Note: the PDK is modified. The flow below ran on IHP SG13G2 with a modified .lib file, in which the cells' delays, pin capacitances and power were randomly rescaled. The results are therefore not those of the original IHP SG13G2. The other PDK files (.lef, .gds, wire RC) are unchanged.

--- src/rtl/piece_mover.sv ---
// rtl/piece_mover.sv - falling piece position, gravity timer, edge-clamped moves and respawn
// Optional held-key auto-repeat is built when PIECE_MOVER_AUTO_REPEAT_EN is defined.
module piece_mover #(
  parameter int COLS       = 8,
  parameter int ROWS       = 8,
  parameter int FALL_DIV   = 12_500_000,
  parameter int REPEAT_DIV = 3_125_000
) (
  input  logic                    clk,
  input  logic                    rst_n,
  input  logic                    right,
  input  logic                    left,
  input  logic                    start,
  output logic [$clog2(ROWS)-1:0] row,
  output logic [$clog2(COLS)-1:0] col,
  output logic                    active,
  output logic                    moved,
  output logic                    landed
);
  localparam int RW = $clog2(ROWS);
  localparam int CW = $clog2(COLS);
  localparam int FW = $clog2(FALL_DIV);
  localparam logic [CW-1:0] SPAWN     = CW'(COLS / 2);
  localparam logic [CW-1:0] COL_MAX   = CW'(COLS - 1);
  localparam logic [RW-1:0] ROW_MAX   = RW'(ROWS - 1);
  localparam logic [FW-1:0] FALL_LAST = FW'(FALL_DIV - 1);

  if (FALL_DIV < 2 || REPEAT_DIV < 2) begin : g_bad_div
    $error("piece_mover: FALL_DIV and REPEAT_DIV must be >= 2");
  end

  typedef enum logic [1:0] {S_IDLE, S_FALL, S_LAND} state_t;

  state_t        r_state, w_state_nxt;
  logic [RW-1:0] r_row, w_row_nxt;
  logic [CW-1:0] r_col, w_col_nxt;
  logic [FW-1:0] r_fall_cnt, w_fall_cnt_nxt;
  logic          r_moved, w_moved_nxt;
  logic          r_landed, w_landed_nxt;
  logic          r_right_q, r_left_q;
  logic          w_tick, w_edge_right, w_edge_left, w_go_right, w_go_left;

  assign w_tick       = (r_state == S_FALL) && (r_fall_cnt == FALL_LAST);
  // An edge only counts as a move when the other direction is not also high.
  assign w_edge_right = right & ~r_right_q & ~left;
  assign w_edge_left  = left & ~r_left_q & ~right;

`ifdef PIECE_MOVER_AUTO_REPEAT_EN
  localparam int PW = $clog2(REPEAT_DIV);
  logic [PW-1:0] r_rep_cnt, w_rep_cnt_nxt;
  logic          w_rep_fire;

  always_comb begin
    w_rep_cnt_nxt = '0;
    w_rep_fire    = 1'b0;
    if (r_state == S_FALL && (right ^ left) && !(w_edge_right || w_edge_left)) begin
      if (r_rep_cnt == PW'(REPEAT_DIV - 1)) w_rep_fire = 1'b1;
      else                                  w_rep_cnt_nxt = r_rep_cnt + PW'(1);
    end
  end

  always_ff @(posedge clk or negedge rst_n) begin
    if (!rst_n) r_rep_cnt <= '0;
    else        r_rep_cnt <= w_rep_cnt_nxt;
  end

  assign w_go_right = w_edge_right | (w_rep_fire & right);
  assign w_go_left  = w_edge_left | (w_rep_fire & left);
`else
  assign w_go_right = w_edge_right;
  assign w_go_left  = w_edge_left;
`endif

  always_comb begin
    w_state_nxt    = r_state;
    w_row_nxt      = r_row;
    w_col_nxt      = r_col;
    w_fall_cnt_nxt = '0;
    w_moved_nxt    = 1'b0;
    w_landed_nxt   = 1'b0;
    case (r_state)
      S_IDLE: begin
        if (start) begin
          w_state_nxt = S_FALL;
          w_row_nxt   = '0;
          w_col_nxt   = SPAWN;
        end
      end
      S_FALL: begin
        w_fall_cnt_nxt = w_tick ? '0 : r_fall_cnt + FW'(1);
        if (w_go_right && r_col != COL_MAX) begin
          w_col_nxt   = r_col + CW'(1);
          w_moved_nxt = 1'b1;
        end else if (w_go_left && r_col != '0) begin
          w_col_nxt   = r_col - CW'(1);
          w_moved_nxt = 1'b1;
        end
        if (w_tick) begin
          if (r_row == ROW_MAX) begin
            w_state_nxt  = S_LAND;
            w_landed_nxt = 1'b1;
          end else begin
            w_row_nxt = r_row + RW'(1);
          end
        end
      end
      S_LAND: begin
        w_state_nxt = S_FALL;
        w_row_nxt   = '0;
        w_col_nxt   = SPAWN;
      end
      default: w_state_nxt = S_IDLE;
    endcase
  end

  always_ff @(posedge clk or negedge rst_n) begin
    if (!rst_n) begin
      r_state    <= S_IDLE;
      r_row      <= '0;
      r_col      <= SPAWN;
      r_fall_cnt <= '0;
      r_moved    <= 1'b0;
      r_landed   <= 1'b0;
      r_right_q  <= 1'b0;
      r_left_q   <= 1'b0;
    end else begin
      r_state    <= w_state_nxt;
      r_row      <= w_row_nxt;
      r_col      <= w_col_nxt;
      r_fall_cnt <= w_fall_cnt_nxt;
      r_moved    <= w_moved_nxt;
      r_landed   <= w_landed_nxt;
      r_right_q  <= right;
      r_left_q   <= left;
    end
  end

  assign row    = r_row;
  assign col    = r_col;
  assign active = (r_state != S_IDLE);
  assign moved  = r_moved;
  assign landed = r_landed;
endmodule
--- config.mk ---
export PLATFORM = ihp-sg13g2
export DESIGN_NAME = piece_mover
export DESIGN_NICKNAME = d
export VERILOG_FILES = /design/src/rtl/piece_mover.sv
export SDC_FILE = /design/constraint.sdc
export NUM_CORES = 1
export LEC_CHECK = 0
export ABC_CLOCK_PERIOD_IN_PS = 1700
export BUFFER_PORTS_ARGS = -buffer_cell sg13g2_buf_2
export CAP_MARGIN = 25
export CELL_PAD_IN_SITES_DETAIL_PLACEMENT = 0
export CELL_PAD_IN_SITES_GLOBAL_PLACEMENT = 1
export CORE_UTILIZATION = 52
export DETAILED_ROUTE_END_ITERATION = 7
export LIB_FILES = /design/modified/sg13g2_stdcell_typ_1p20V_25C.lib
export PLACE_DENSITY_LB_ADDON = 0.3
export SLEW_MARGIN = 20
export SYNTH_ARGS = -nofsm -noshare
export SYNTH_HDL_FRONTEND = slang
export SYNTH_SLANG_ARGS = --single-unit
--- constraint.sdc ---
create_clock -name clk -period 1.7 [get_ports clk]
set_input_delay 0.51 -clock clk [delete_from_list [all_inputs] [get_ports clk]]
set_output_delay 0.51 -clock clk [all_outputs]
set_load 0.05 [all_outputs]
--- ihp-sg13g2_excerpts/config.mk ---
# From ihp-sg13g2/config.mk (excerpt)
# A value set with ?= is a default, which the design's own settings replace.
export DONT_USE_CELLS += \
sg13g2_lgcp_1 \
sg13g2_sighold \
sg13g2_slgcp_1 \
sg13g2_dfrbp_2
export IO_PLACER_V ?= Metal2
export IO_PLACER_H ?= Metal3
export CORE_MARGIN ?= 17.5
export PLACE_DENSITY ?= 0.65
export MIN_ROUTING_LAYER    ?= Metal2
export MAX_ROUTING_LAYER    ?= Metal5
--- ihp-sg13g2_excerpts/tech.lef ---
# From ihp-sg13g2/lef/sg13g2_tech.lef (excerpt)
LAYER Metal1
  TYPE ROUTING ;
  DIRECTION HORIZONTAL ;
  PITCH 0.42 ;
  WIDTH 0.16 ;
END Metal1
LAYER Metal2
  TYPE ROUTING ;
  DIRECTION VERTICAL ;
  PITCH 0.48 ;
  WIDTH 0.20 ;
END Metal2
LAYER Metal3
  TYPE ROUTING ;
  DIRECTION HORIZONTAL ;
  PITCH 0.42 ;
  WIDTH 0.20 ;
END Metal3
LAYER Metal4
  TYPE ROUTING ;
  DIRECTION VERTICAL ;
  PITCH 0.48 ;
  WIDTH 0.20 ;
END Metal4
LAYER Metal5
  TYPE ROUTING ;
  DIRECTION HORIZONTAL ;
  PITCH 0.42 ;
  WIDTH 0.20 ;
END Metal5
# From ihp-sg13g2/lef/sg13g2_stdcell.lef (excerpt)
SITE CoreSite
  CLASS CORE ;
  SIZE 0.48 BY 3.78 ;
END CoreSite
--- ihp-sg13g2_excerpts/setRC.tcl ---
# From ihp-sg13g2/setRC.tcl (excerpt)
# Resistance in kohm and capacitance in pF, per um of wire. Final timing uses extracted values instead.
set_layer_rc -layer Metal2 -resistance 2.53519E-03 -capacitance 1.69121E-04
set_layer_rc -layer Metal3 -resistance 1.54329E-03 -capacitance 1.82832E-04
set_layer_rc -layer Metal4 -resistance 6.31424E-04 -capacitance 1.66454E-04
set_layer_rc -layer Metal5 -resistance 6.84051E-04 -capacitance 8.57431E-05
set_wire_rc -signal -resistance 2.07259E-03 -capacitance 1.73072E-04
set_wire_rc -clock -resistance 2.48603E-03 -capacitance 1.44812E-04
--- ihp-sg13g2_excerpts/modified/cells.lib ---
/* modified .lib (not the original values) */
/* Excerpt of the modified library that the flow read. Cells: for some kinds of gate, the type with
   the most total area after synthesis of the first run. Some cells of the worst setup path after
   layout of the first run are included. Delay tables are given for some arcs of that path, cut to
   the rows and columns near its slews and loads. The other tables are samples, cut to their first
   index points. Everything else is left out. */
/* /design/modified/sg13g2_stdcell_typ_1p20V_25C.lib (modified) */
library (sg13g2_stdcell_typ_1p20V_25C) {
  delay_model : table_lookup;
  capacitive_load_unit (1,pf);
  leakage_power_unit : "1pW";
  time_unit : "1ns";
  voltage_unit : "1V";
  nom_voltage : 1.2;
  power_lut_template (POWER_7x7ds1) {
    variable_1 : input_transition_time;
    variable_2 : total_output_net_capacitance;
  }
  lu_table_template (TIMING_DELAY_7x7ds1) {
    variable_1 : input_net_transition;
    variable_2 : total_output_net_capacitance;
  }
  power_lut_template (passive_POWER_7x1ds1) {
    variable_1 : input_transition_time;
  }
  cell (sg13g2_a221oi_1) {
    area : 14.5152;
    cell_leakage_power : 105.764;
    pin (Y) {
      direction : "output";
      function : "!((A1*A2)+(B1*B2)+C1)";
      max_capacitance : 0.3;
      timing () {
        related_pin : "A1";
        timing_sense : negative_unate;
        timing_type : combinational;
        cell_rise (TIMING_DELAY_7x7ds1) {
          index_1 ("0.0186, 0.0966, 0.174");
          index_2 ("0.001, 0.0234");
          values ( \
            "0.100383, 0.288909", \
            "0.127029, 0.317532", \
            "0.145522, 0.339108" \
          );
        }
      }
    }
    pin (A1) {
      direction : "input";
      capacitance : 0.00320387;
    }
    pin (A2) {
      direction : "input";
      capacitance : 0.00324267;
    }
    pin (B1) {
      direction : "input";
      capacitance : 0.00315849;
    }
    pin (B2) {
      direction : "input";
      capacitance : 0.00326224;
    }
    pin (C1) {
      direction : "input";
      capacitance : 0.00308437;
    }
  }
  cell (sg13g2_and2_1) {
    area : 9.072;
    cell_leakage_power : 154.123;
    pin (X) {
      direction : "output";
      function : "(A*B)";
      max_capacitance : 0.3;
      timing () {
        related_pin : "A";
        timing_sense : positive_unate;
        timing_type : combinational;
        cell_rise (TIMING_DELAY_7x7ds1) {
          index_1 ("0.0186, 0.0966");
          index_2 ("0.001, 0.0234, 0.039");
          values ( \
            "0.0483972, 0.0986099, 0.130513", \
            "0.0718957, 0.122819, 0.154667" \
          );
        }
      }
    }
    pin (A) {
      direction : "input";
      capacitance : 0.00203405;
    }
    pin (B) {
      direction : "input";
      capacitance : 0.0020289;
    }
  }
  cell (sg13g2_buf_1) {
    area : 7.2576;
    cell_leakage_power : 60.6744;
    pin (X) {
      direction : "output";
      function : "A";
      max_capacitance : 0.3;
    }
    pin (A) {
      direction : "input";
      capacitance : 0.00196915;
    }
  }
  cell (sg13g2_buf_2) {
    area : 9.072;
    pin (X) {
      direction : "output";
      function : "A";
      max_capacitance : 0.6;
      timing () {
        related_pin : "A";
        timing_sense : positive_unate;
        timing_type : combinational;
        cell_rise (TIMING_DELAY_7x7ds1) {
          index_1 ("0.0186, 0.0966, 0.174");
          index_2 ("0.0468, 0.078");
          values ( \
            "0.0908654, 0.122376", \
            "0.118601, 0.150077", \
            "0.137109, 0.168633" \
          );
        }
      }
    }
    pin (A) {
      direction : "input";
      capacitance : 0.00227876;
    }
  }
  cell (sg13g2_dfrbpq_1) {
    area : 48.9888;
    cell_leakage_power : 520.726;
    pin (Q) {
      direction : "output";
      function : "IQ";
      max_capacitance : 0.3;
      timing () {
        related_pin : "CLK";
        timing_sense : non_unate;
        timing_type : rising_edge;
        cell_rise (TIMING_DELAY_7x7ds1) {
          index_1 ("0.0186, 0.0966");
          index_2 ("0.0234, 0.039, 0.0648");
          values ( \
            "0.192754, 0.230439, 0.292966", \
            "0.225941, 0.263727, 0.325942" \
          );
        }
      }
    }
    pin (CLK) {
      direction : "input";
      capacitance : 0.00254811;
      internal_power () {
        rise_power (passive_POWER_7x1ds1) {
          index_1 ("0.0186, 0.0966");
          values ( \
            "0.0121515, 0.0117266" \
          );
        }
      }
    }
    pin (D) {
      direction : "input";
      capacitance : 0.00130605;
    }
    pin (RESET_B) {
      direction : "input";
      capacitance : 0.00467973;
    }
    ff (IQ,IQN) {
      clear : "RESET_B'";
      clocked_on : "CLK";
      next_state : "D";
    }
  }
  cell (sg13g2_inv_1) {
    area : 5.4432;
    cell_leakage_power : 54.8128;
    pin (Y) {
      direction : "output";
      function : "!(A)";
      max_capacitance : 0.3;
      timing () {
        related_pin : "A";
        timing_sense : negative_unate;
        timing_type : combinational;
        cell_rise (TIMING_DELAY_7x7ds1) {
          index_1 ("0.0186, 0.0966, 0.174");
          index_2 ("0.001, 0.0234, 0.039");
          values ( \
            "0.0131614, 0.054334, 0.0820077", \
            "0.0254934, 0.0815226, 0.110299", \
            "0.031654, 0.103059, 0.135192" \
          );
        }
      }
    }
    pin (A) {
      direction : "input";
      capacitance : 0.00263805;
    }
  }
  cell (sg13g2_nand4_1) {
    area : 10.8864;
    cell_leakage_power : 110.802;
    pin (Y) {
      direction : "output";
      function : "!(A*B*C*D)";
      max_capacitance : 0.3;
      timing () {
        related_pin : "A";
        timing_sense : negative_unate;
        timing_type : combinational;
        cell_rise (TIMING_DELAY_7x7ds1) {
          index_1 ("0.0186, 0.0966");
          index_2 ("0.001, 0.0234");
          values ( \
            "0.0179879, 0.0598966", \
            "0.0346667, 0.0884387" \
          );
        }
      }
    }
    pin (A) {
      direction : "input";
      capacitance : 0.00269877;
    }
    pin (B) {
      direction : "input";
      capacitance : 0.00282972;
    }
    pin (C) {
      direction : "input";
      capacitance : 0.00284733;
    }
    pin (D) {
      direction : "input";
      capacitance : 0.00281938;
    }
  }
  cell (sg13g2_nor2_1) {
    area : 7.2576;
    cell_leakage_power : 46.4372;
    pin (Y) {
      direction : "output";
      function : "!(A+B)";
      max_capacitance : 0.3;
      timing () {
        related_pin : "A";
        timing_sense : negative_unate;
        timing_type : combinational;
        cell_rise (TIMING_DELAY_7x7ds1) {
          index_1 ("0.0186, 0.0966");
          index_2 ("0.001, 0.0234");
          values ( \
            "0.0289441, 0.119313", \
            "0.0452713, 0.140788" \
          );
        }
      }
      internal_power () {
        related_pin : "B";
        rise_power (POWER_7x7ds1) {
          index_1 ("0.0186, 0.0966");
          index_2 ("0.001, 0.0234");
          values ( \
            "0.00191086, 0.00226826", \
            "0.0018395, 0.00205158" \
          );
        }
      }
    }
    pin (A) {
      direction : "input";
      capacitance : 0.00304068;
    }
    pin (B) {
      direction : "input";
      capacitance : 0.00291906;
    }
  }
  cell (sg13g2_o21ai_1) {
    area : 9.072;
    cell_leakage_power : 108.91;
    pin (Y) {
      direction : "output";
      function : "!((A1+A2)*B1)";
      max_capacitance : 0.3;
      timing () {
        related_pin : "A1";
        timing_sense : negative_unate;
        timing_type : combinational;
        cell_rise (TIMING_DELAY_7x7ds1) {
          index_1 ("0.0186, 0.0966, 0.174");
          index_2 ("0.001, 0.0234");
          values ( \
            "0.043447, 0.145358", \
            "0.0619764, 0.166421", \
            "0.0740246, 0.184447" \
          );
        }
      }
    }
    pin (A1) {
      direction : "input";
      capacitance : 0.00316926;
    }
    pin (A2) {
      direction : "input";
      capacitance : 0.00314016;
    }
    pin (B1) {
      direction : "input";
      capacitance : 0.00301705;
    }
  }
  cell (sg13g2_or2_1) {
    area : 9.072;
    cell_leakage_power : 91.916;
    pin (X) {
      direction : "output";
      function : "(A+B)";
      max_capacitance : 0.3;
      timing () {
        related_pin : "A";
        timing_sense : positive_unate;
        timing_type : combinational;
        cell_rise (TIMING_DELAY_7x7ds1) {
          index_1 ("0.0966, 0.174");
          index_2 ("0.001, 0.0234, 0.039");
          values ( \
            "0.0879186, 0.150426, 0.191303", \
            "0.110447, 0.173772, 0.21461" \
          );
        }
      }
    }
    pin (A) {
      direction : "input";
      capacitance : 0.00251812;
    }
    pin (B) {
      direction : "input";
      capacitance : 0.00234306;
    }
  }
  cell (sg13g2_xor2_1) {
    area : 14.5152;
    cell_leakage_power : 171.88;
    pin (X) {
      direction : "output";
      function : "(A^B)";
      max_capacitance : 0.3;
      timing () {
        related_pin : "A";
        timing_sense : non_unate;
        timing_type : combinational;
        cell_rise (TIMING_DELAY_7x7ds1) {
          index_1 ("0.0186, 0.0966");
          index_2 ("0.001, 0.0234, 0.039");
          values ( \
            "0.04933, 0.16016, 0.236068", \
            "0.0733653, 0.187964, 0.264119" \
          );
        }
      }
      internal_power () {
        related_pin : "B";
        rise_power (POWER_7x7ds1) {
          index_1 ("0.0186, 0.0966, 0.174");
          index_2 ("0.001, 0.0234, 0.039");
          values ( \
            "0.00615989, 0.00579693, 0.00560928", \
            "0.0055558, 0.00550767, 0.00538643", \
            "0.00542087, 0.00543923, 0.00535025" \
          );
        }
      }
    }
    pin (A) {
      direction : "input";
      capacitance : 0.00580272;
    }
    pin (B) {
      direction : "input";
      capacitance : 0.00518697;
    }
  }
}
Results with the modified .lib:
### Word level (Yosys, flattened, before mapping)

Cells that the tools add are included.
W data, S select, Z words.

* output and inout port bits: 9
* input bits: 5
* register bits after elaboration: 36

* bitwise logic cells: 8
* reduce and logical (&&, ||, !) cells: 10
* $add $sub $neg: 4
* multiplexer cells: 20
* equal/unequal tests: 10

Operators by type and width (number)
* $mux W24: 2
* $add A24 B1 Y24 const B: 1
* $eq A24 B24 Y1 const B: 1
* $mux W3: 6
* $pmux W3 S3: 2
* $add A3 B1 Y3 const B: 2
* $mux W1: 6
* $mux W2: 3
* $ne A2 B2 Y1 const B: 3
* $pmux W2 S3: 1
* $reduce_and A3 Y1: 2
* $reduce_bool A3 Y1: 2
* $and A1 B1 Y1: 4
* $not A1 Y1: 4
* $reduce_and A4 Y1: 1
* $eq A3 B3 Y1 const B: 1
* $logic_and A1 B1 Y1: 3
* $ne A3 B1 Y1 const B: 1
* $ne A3 B3 Y1 const B: 1
* $sub A3 B1 Y3 const B: 1
* $eq A2 B1 Y1 const B: 1
* $eq A2 B2 Y1 const B: 1
* $logic_not A2 Y1: 1
* $ne A2 B1 Y1 const B: 1
* $reduce_bool A2 Y1: 1

### Longest topological paths before layout

Gate-level depths: netlist of the first run.

* depth in word-level cells: 7
* mapped depth: 7
* gate-level depth less buffers: 5

### Least setup slack after synthesis of the first run

OpenSTA, ideal clock, no wires.

* path type: input-to-reg
* from: in start
* to: reg r_col[0] (netlist: col[0])
* stages: 4
* arrival time: 858 ps
* setup slack: 723 ps
* path buffers: 0
* library setup time: 119 ps
* required time: 1581 ps
* cell sequence: nor3_1 > a21o_1 > o21ai_1 > a221oi_1

* word-level cells in the longest chain between the ends: 2

Ends and longest elaborated chain
* from (decl): line 13 `input logic start,`
* $ne A2 B2 Y1 (no source line)
* $reduce_and A3 Y1 (no source line)
* to (signal assigned): line 129 `r_col <= w_col_nxt;`
* to (decl): line 36 `logic [CW-1:0] r_col, w_col_nxt;`

No other way between the ends.
A chain may end at the register's enable or synchronous reset.

### Worst setup path in the final report of the first run

* from: reg r_state[0]
* to: out active

* word-level cells in the longest chain between the ends: 1

Ends and longest elaborated chain
* from (decl): line 34 `state_t r_state, w_state_nxt;`
* from (signal assigned): line 127 `r_state <= w_state_nxt;`
* $reduce_bool A2 Y1: line 140 `assign active = (r_state != S_IDLE);`
* to (decl): line 16 `output logic active,`

No other way between the ends.

### Cells and area after synthesis of the first run, for the excerpt's cell types

Instances and area
* dfrbpq_1: number 36, area 1763.6 sq um
* nor2_1: number 33, area 239.5 sq um
* xor2_1: number 16, area 232.2 sq um
* nand4_1: number 14, area 152.4 sq um
* o21ai_1: number 9, area 81.6 sq um
* and2_1: number 8, area 72.6 sq um
* a221oi_1: number 4, area 58.1 sq um
* buf_1: number 7, area 50.8 sq um
* inv_1: number 8, area 43.5 sq um
* buf_2: number 4, area 36.3 sq um
* or2_1: number 3, area 27.2 sq um
* types not in the excerpt (16): number 66, area 689.4 sq um
* all cells: number 208, area 3447.3 sq um

### Cell delays on the worst setup path of the routed design of the first run

Extracted parasitics: loads include the wires, and delays are computed at the effective capacitance, not at the whole load.

* path type: reg-to-output
* clock arrival at the launching flip-flop: 0.1472 ns

Arcs
* dfrbpq_1: pins CLK->Q, transitions rise->rise, input wire delay 0.0000 ns, slew at the input 0.0276 ns, load capacitance 0.0323 pF, arc delay 0.2178 ns, arrival at the output 0.3650 ns
* or2_1: pins A->X, transitions rise->rise, input wire delay 0.0002 ns, slew at the input 0.1186 ns, load capacitance 0.0064 pF, arc delay 0.1095 ns, arrival at the output 0.4747 ns
* buf_2: pins A->X, transitions rise->rise, input wire delay 0.0001 ns, slew at the input 0.0360 ns, load capacitance 0.0527 pF, arc delay 0.1023 ns, arrival at the output 0.5771 ns

* arrival time: 0.5782 ns
* required time: 1.1900 ns
* setup slack: 0.6118 ns

Results with the modified .lib:
==> impl_results.md, run 1 <==
* Max Fclk at a little over 900 MHz
* Total CTS buffers at 9
* Worst Path Required at about 1200 ps
* Syn Inst Count at between 200 and 250
* Tap cells at 0
* Mapped Nets at approximately 210
* Fin crit period at 1090 ps
* Top fanout value on the critical path at 8
* Final Hold Vio Count at 0
* Postcts setup bufs at 0
* Final WL at around 5.4 mm
* Iter 0 DRT Violations at 66
* Slew Viols, Final at 0
* P_sw at about 0.38 mW
* CORE AREA at 0.00644 mm²
* Fill count at 363
* Die area at between 0.01 and 0.015 mm²
* Outcome: completed
* Final HPWL DP at between 3 and 4 mm
* Final total power at about 2 mW
* Skew-Pair Late Insertion Delay at around 150 ps
* Setup violators final at 0
* Mean Syn Cell Area at about 17 µm²
* MaxCap Viol Count at 0
* Via count at ~1600
* Clock share of power at 0.217
* Sum of negative setup slack at 0 ps
* Clock Tree Root: buf_4
* DR vias/cell at roughly 6.6
* Number of routed nets with antenna violations at 0
* RSZ-0062 raised after global routing: no
* Port Buffers at 13
* DR WL/cell at ~23 µm
* Overflow after GRT at 0
* Vias in the first global route at about 1600
* Register share of total power at 0.663
* Syn. warnings at 1
* Clock transition at the registers of the reported paths at ~30 ps
* Tot GR Track Use at 0.0591
* Slew HR at 0.920
* Pint at roughly 1.6 mW
* Area Growth Syn to Fin at 7.63%
* Die height at ~120 µm
* Synth Cell Area at roughly 0.0034 mm²
* Cell Pwr Density at 541 mW/mm²
* Flops & latches, synth at 36
* Final worst slack at between 600 and 700 ps
* Setup CP Type: flip-flop to primary output
* # diodes at 0
* Clk_skew at 3.89 ps
* Tcrit/Tclk final at 0.640
* Clk buf depth at 2
* Global-route wire length before repair at around 9 mm
* Die W at approximately 120 µm
* H-tree levels at 3
* Cts repair resizes at 0
* Initial antenna violation count at 0
* Worst vdd ir at approximately 4.0 mV
* # nets final at around 240
* Drt drc at 0
* Seq/Total Area, Yosys at 0.512
* Placer Congestion at about 0.47
* I/O pin total at 14
* Post-place setup slack at 558 ps
* Site row count at 21
* Starting Density at 0.535
* Share of layout cells above drive strength 1 at 0.103
* CTS tree: built
* CTS hold repair buffers at 0
* Most used flip-flop cell after synthesis: dfrbpq_1
* Core Util, Final at 0.576
* Leakage at about 120 nW
* Min-delay worst type: flip-flop to flip-flop
* Flip-flop and latch area at approximately 0.0018 mm²
* Worst Tran Pin Value at ~200 ps
* Number of distinct library cells after synthesis at 27
* Setup crit start kind: flip-flop
* Hold slack at approximately 260 ps
* Sw Ratio at 0.187
* Clock sinks at 36
* Worst Setup End Kind: primary output
* Largest net degree at the start of global routing at 9
* TritonRoute pass-1 iters at 4
* Max-fanout violation count at 0
* Crit path DAT at a little under 600 ps
* Multi-input gate area in the final layout at about 0.0016 mm²
* Combinational power share at 0.120
stage by stage:
stage                     std cells  area (µm²)
after detailed placement        221        3560
after CTS                       234        3710
final                           234        3710
after global placement          221        3560
after floorplan                 208        3450
after global routing            234        3710
area by class of cell:
type | count | share of cell area
clock inverters | 4 | 0.00587
clock buffers | 9 | 0.0352
flip-flops and latches | 36 | 0.475
repair buffers | 24 | 0.0533
inverters | 8 | 0.0117
multi-input cells | 153 | 0.419
cells in the mapped netlist (5+ instances only):
master	count	area, µm²
dfrbpq_1	36	1760
nor2_1	33	240
xor2_1	16	232
nand4_1	14	152
nand2_1	12	87.1
nand3_1	11	99.8
o21ai_1	9	81.6
and2_1	8	72.6
inv_1	8	43.5
buf_1	7	50.8
xnor2_1	7	102
nand2b_1	5	45.4
metal layers:
| metal | vias up | routed length (µm) | track usage |
|---|---|---|---|
| Metal1 | 790 | - | - |
| Metal2 | 731 | 2790 | 0.147 |
| Metal3 | 34 | 2490 | 0.0957 |
| Metal4 | 0 | 117 | 0.000702 |
| Metal5 | - | 0 | 0 |
state kept, by name, indices dropped and copies added, names as in the netlist:
register / cells
r_fall_cnt: 24
r_left_q: 1
moved: 1
landed: 1
row: 3
r_right_q: 1
col: 3
r_state: 2
critical path: stages, from the launching register on:
cell,delay [ps]
dfrbpq_1,220
or2_1,110
buf_2,100
path summary, 6_finish.rpt:
path	from	endpoint	slack, ps	depth (start not counted)
max	r_state[0]	active	610	2
min	r_fall_cnt[0]	r_fall_cnt[0]	260	1
max reg2reg	r_fall_cnt[0]	r_fall_cnt[13]	670	6
min reg2reg	r_fall_cnt[0]	r_fall_cnt[0]	260	1
max in group asynchronous	rst_n	r_fall_cnt[14]	830	3
min in group asynchronous	rst_n	col[2]	540	1
cell families (layout without fill, tap and decap cells):
logic type	Yosys count	after routing	share of synthesized area
and+or+nand+nor	109	109	0.289
DFF	36	36	0.512
xor gates and xnor gates	23	23	0.0968
AOI/OAI and AO/OA	21	21	0.0647
buffers and inverters	19	45	0.0379
layout by cell type, fill, tap and decap left out, drive strengths merged:
master	n
and4	3
a22oi	2
nor2b	3
nand4	14
inv	12
dfrbpq	36
buf	33
or2	3
a21o	2
or3	1
xor2	16
o21ai	9
a221oi	4
a21oi	4
nand2	12
nand3	11
nor2	34
and3	4
nor4	5
nand3b	2
nor3	4
xnor2	7
and2	8
nand2b	5
power groups by stage:
stage	Clock [mW]	Sequential [mW]	Combinational [mW]
floorplan	0	1.37	0.131
global placement	0	1.34	0.228
detailed placement	0	1.34	0.236
CTS	0.450	1.33	0.241
global route	0.485	1.34	0.261
finish	0.437	1.33	0.241
No activity file was read; power rests on OpenSTA's default activity.
==> inputs of run 2 (changes only) <==
Settings changed: ABC_CLOCK_PERIOD_IN_PS 1700 to 900, CORE_UTILIZATION 52 to 43.
Clock period 1.7 ns to 0.9 ns, I/O delays scaled along.
Results with the modified .lib:
==> run 2 against run 1 <==
  * Hold slack got worse by 52 ps
  * Sequential power rose by 89%
  * Total power is 88% higher
  * Global-route usage is 0.30 points lower
  * Core utilization down 6.3 points
  * First-iteration DRC count is 4.5% higher
  * Routed wire length increased by 3.3%
  * Highest routed layer unchanged
==> impl_results.md, run 2 (synthesis results as in run 1) <==
* Outcome: completed (unchanged)
* Area Growth Syn to Fin at 15.6% (was 7.63%)
* Final total power at 3.78 mW (was 2.01 mW)
* # diodes at 0 (unchanged)
* Cell Pwr Density at 948 mW/mm² (was 541 mW/mm²)
* Largest net degree at the start of global routing at 9 (unchanged)
* RSZ-0062 raised after global routing: yes (was no)
* Port Buffers at 13 (unchanged)
* Tot GR Track Use at 0.0561 (was 0.0591)
* Final Hold Vio Count at 0 (unchanged)
* Worst Tran Pin Value at 161 ps (was 201 ps)
* TritonRoute pass-1 iters at 4 (unchanged)
* Clock sinks at 36 (unchanged)
* Worst Setup End Kind: primary output (unchanged)
* Max Fclk at roughly 1200 MHz
* Setup violators final at 0 (unchanged)
* CORE AREA at 0.00776 mm² (was 0.00644 mm²)
* Clk_skew at 4.03 ps (was 3.89 ps)
* Slew HR at 0.936 (was 0.920)
* Setup slack, reg-to-reg at 70 ps (was 670 ps)
* Final WL at 5.57 mm (was 5.40 mm)
* Drt drc at 0 (unchanged)
* Most flops, register: r_fall_cnt (unchanged)
* Die height at 125 µm (was 116 µm)
* Die W at 125 µm (was 116 µm)
* MaxCap Viol Count at 0 (unchanged)
* Most common cell after layout, fill and taps aside: buf_1 (was dfrbpq_1)
* Global-route wire length before repair at 9.84 mm (was 9.14 mm)
* Min-delay worst type: primary input to flip-flop (was flip-flop to flip-flop)
* Finished Layout Cells at 267 (was 234)
* Site row count at 23 (was 21)
* CTS tree: built (unchanged)
* Die area at 0.0155 mm² (was 0.0136 mm²)
* Post-place setup slack at 13.5 ps (was 558 ps)
* Share of layout cells above drive strength 1 at 0.124 (was 0.103)
* Worst Path Required at 630 ps (was 1190 ps)
* Placer Congestion at 0.450 (was 0.467)
* Clock Tree Root: buf_4 (unchanged)
* Setup crit start kind: flip-flop (unchanged)
* Tap cells at 0 (unchanged)
* Clk buf depth at 2 (unchanged)
* Tcrit/Tclk final at 0.929
* Initial antenna violation count at 0 (unchanged)
* Overflow after GRT at 0 (unchanged)
* Leakage at 157 nW (was 118 nW)
* Starting Density at 0.444 (was 0.535)
* Total CTS buffers at 9 (unchanged)
* I/O pin total at 14 (unchanged)
* Skew-Pair Late Insertion Delay at 150 ps (about the same)
* Largest register FFs at 24 (unchanged)
* Hold slack at 204 ps (was 256 ps)
* Dpl cells at 251 (was 221)
* Worst vdd ir at 10.3 mV (was 4.04 mV)
* Number of routed nets with antenna violations at 0 (unchanged)
* DR vias/cell at 5.79 (was 6.65)
* Fin crit period at about 840 ps
* Slew Viols, Final at 0 (unchanged)
* Clock transition at the registers of the reported paths at 30 ps (about the same)
* Final HPWL DP at 4.15 mm (was 3.90 mm)
* H-tree levels at 3 (unchanged)
* DR WL/cell at 20.9 µm (was 23.1 µm)
* Vias in the first global route at 1651 (was 1627)
* Final worst slack at 63.8 ps (was 612 ps)
* Setup CP Type: flip-flop to primary output (unchanged)
* Crit path DAT at 570 ps (was 580 ps)
* # nets final at 270 (was 237)
* Core Util, Final at 0.513 (was 0.576)
* Max-fanout violation count at 0 (unchanged)
* Iter 0 DRT Violations at 69 (was 66)
* Via count at 1547 (was 1555)
* Top fanout value on the critical path at 6 (was 8)
* Most frequent cells in the layout: 39 x buf_1, 36 x dfrbpq_1, 33 x nor2_1, 17 x buf_2, 16 x xor2_1 (was 36 x dfrbpq_1, 33 x nor2_1, 16 x xor2_1, 14 x nand4_1, 13 x buf_2)
run 2: cell types whose count changed in the layout (fill, tap and decap cells not counted), sizes merged:
cell | previous run | this run
buf | 33 | 66
run 2: path summary, 6_finish.rpt:
check	start	to	depth (start not counted)
min reg2reg	row[2]	row[2]	2
max in group asynchronous	rst_n	landed	2
min	right	r_right_q	1
max reg2reg	r_fall_cnt[3]	r_fall_cnt[12]	8
max	r_state[1]	active	3
min in group asynchronous	rst_n	r_fall_cnt[23]	1
run 2: where the power goes:
| part | internal, mW | switching (mW) |
|---|---|---|
| clock network | 0.461 | 0.355 |
| registers | 2.46 | 0.0550 |
| logic | 0.166 | 0.278 |
| total | 3.09 | 0.688 |
run 2: stage by stage:
stage          area [µm²]  setup TNS [ps]
4_1_cts              3930               0
2_1_floorplan        3450               0
3_5_place_dp         3780               0
5_1_grt              3980           -19.8
3_3_place_gp         3780               0
6_report             3980               0
run 2: timing repair:
item	in CTS	in global routing
hold endpoints to repair	0	0
setup buffers	0	3
setup endpoints to repair	0	15
hold buffers	0	0
gates resized for setup	0	7
run 2: worst max-delay path, stage by stage, from the launching register on:
cell and delay, ps:
dfrbpq_1 150, buf_1 80, or2_1 100, buf_2 100
run 2: final cells by class:
type,instances,area (µm²)
Clock buffer,9,131
Clock inverter,4,21.8
Fill cell,461,3780
Inverter,8,43.5
Multi-Input combinational cell,153,1570
Sequential cell,36,1760
Timing Repair Buffer,57,452
run 2: layer usage:
layer,GRT usage,vias up,wire (µm)
Metal5,0,-,0
Metal4,0.00215,0,145
Metal3,0.0887,16,2410
Metal2,0.140,671,3020
Metal1,-,860,-
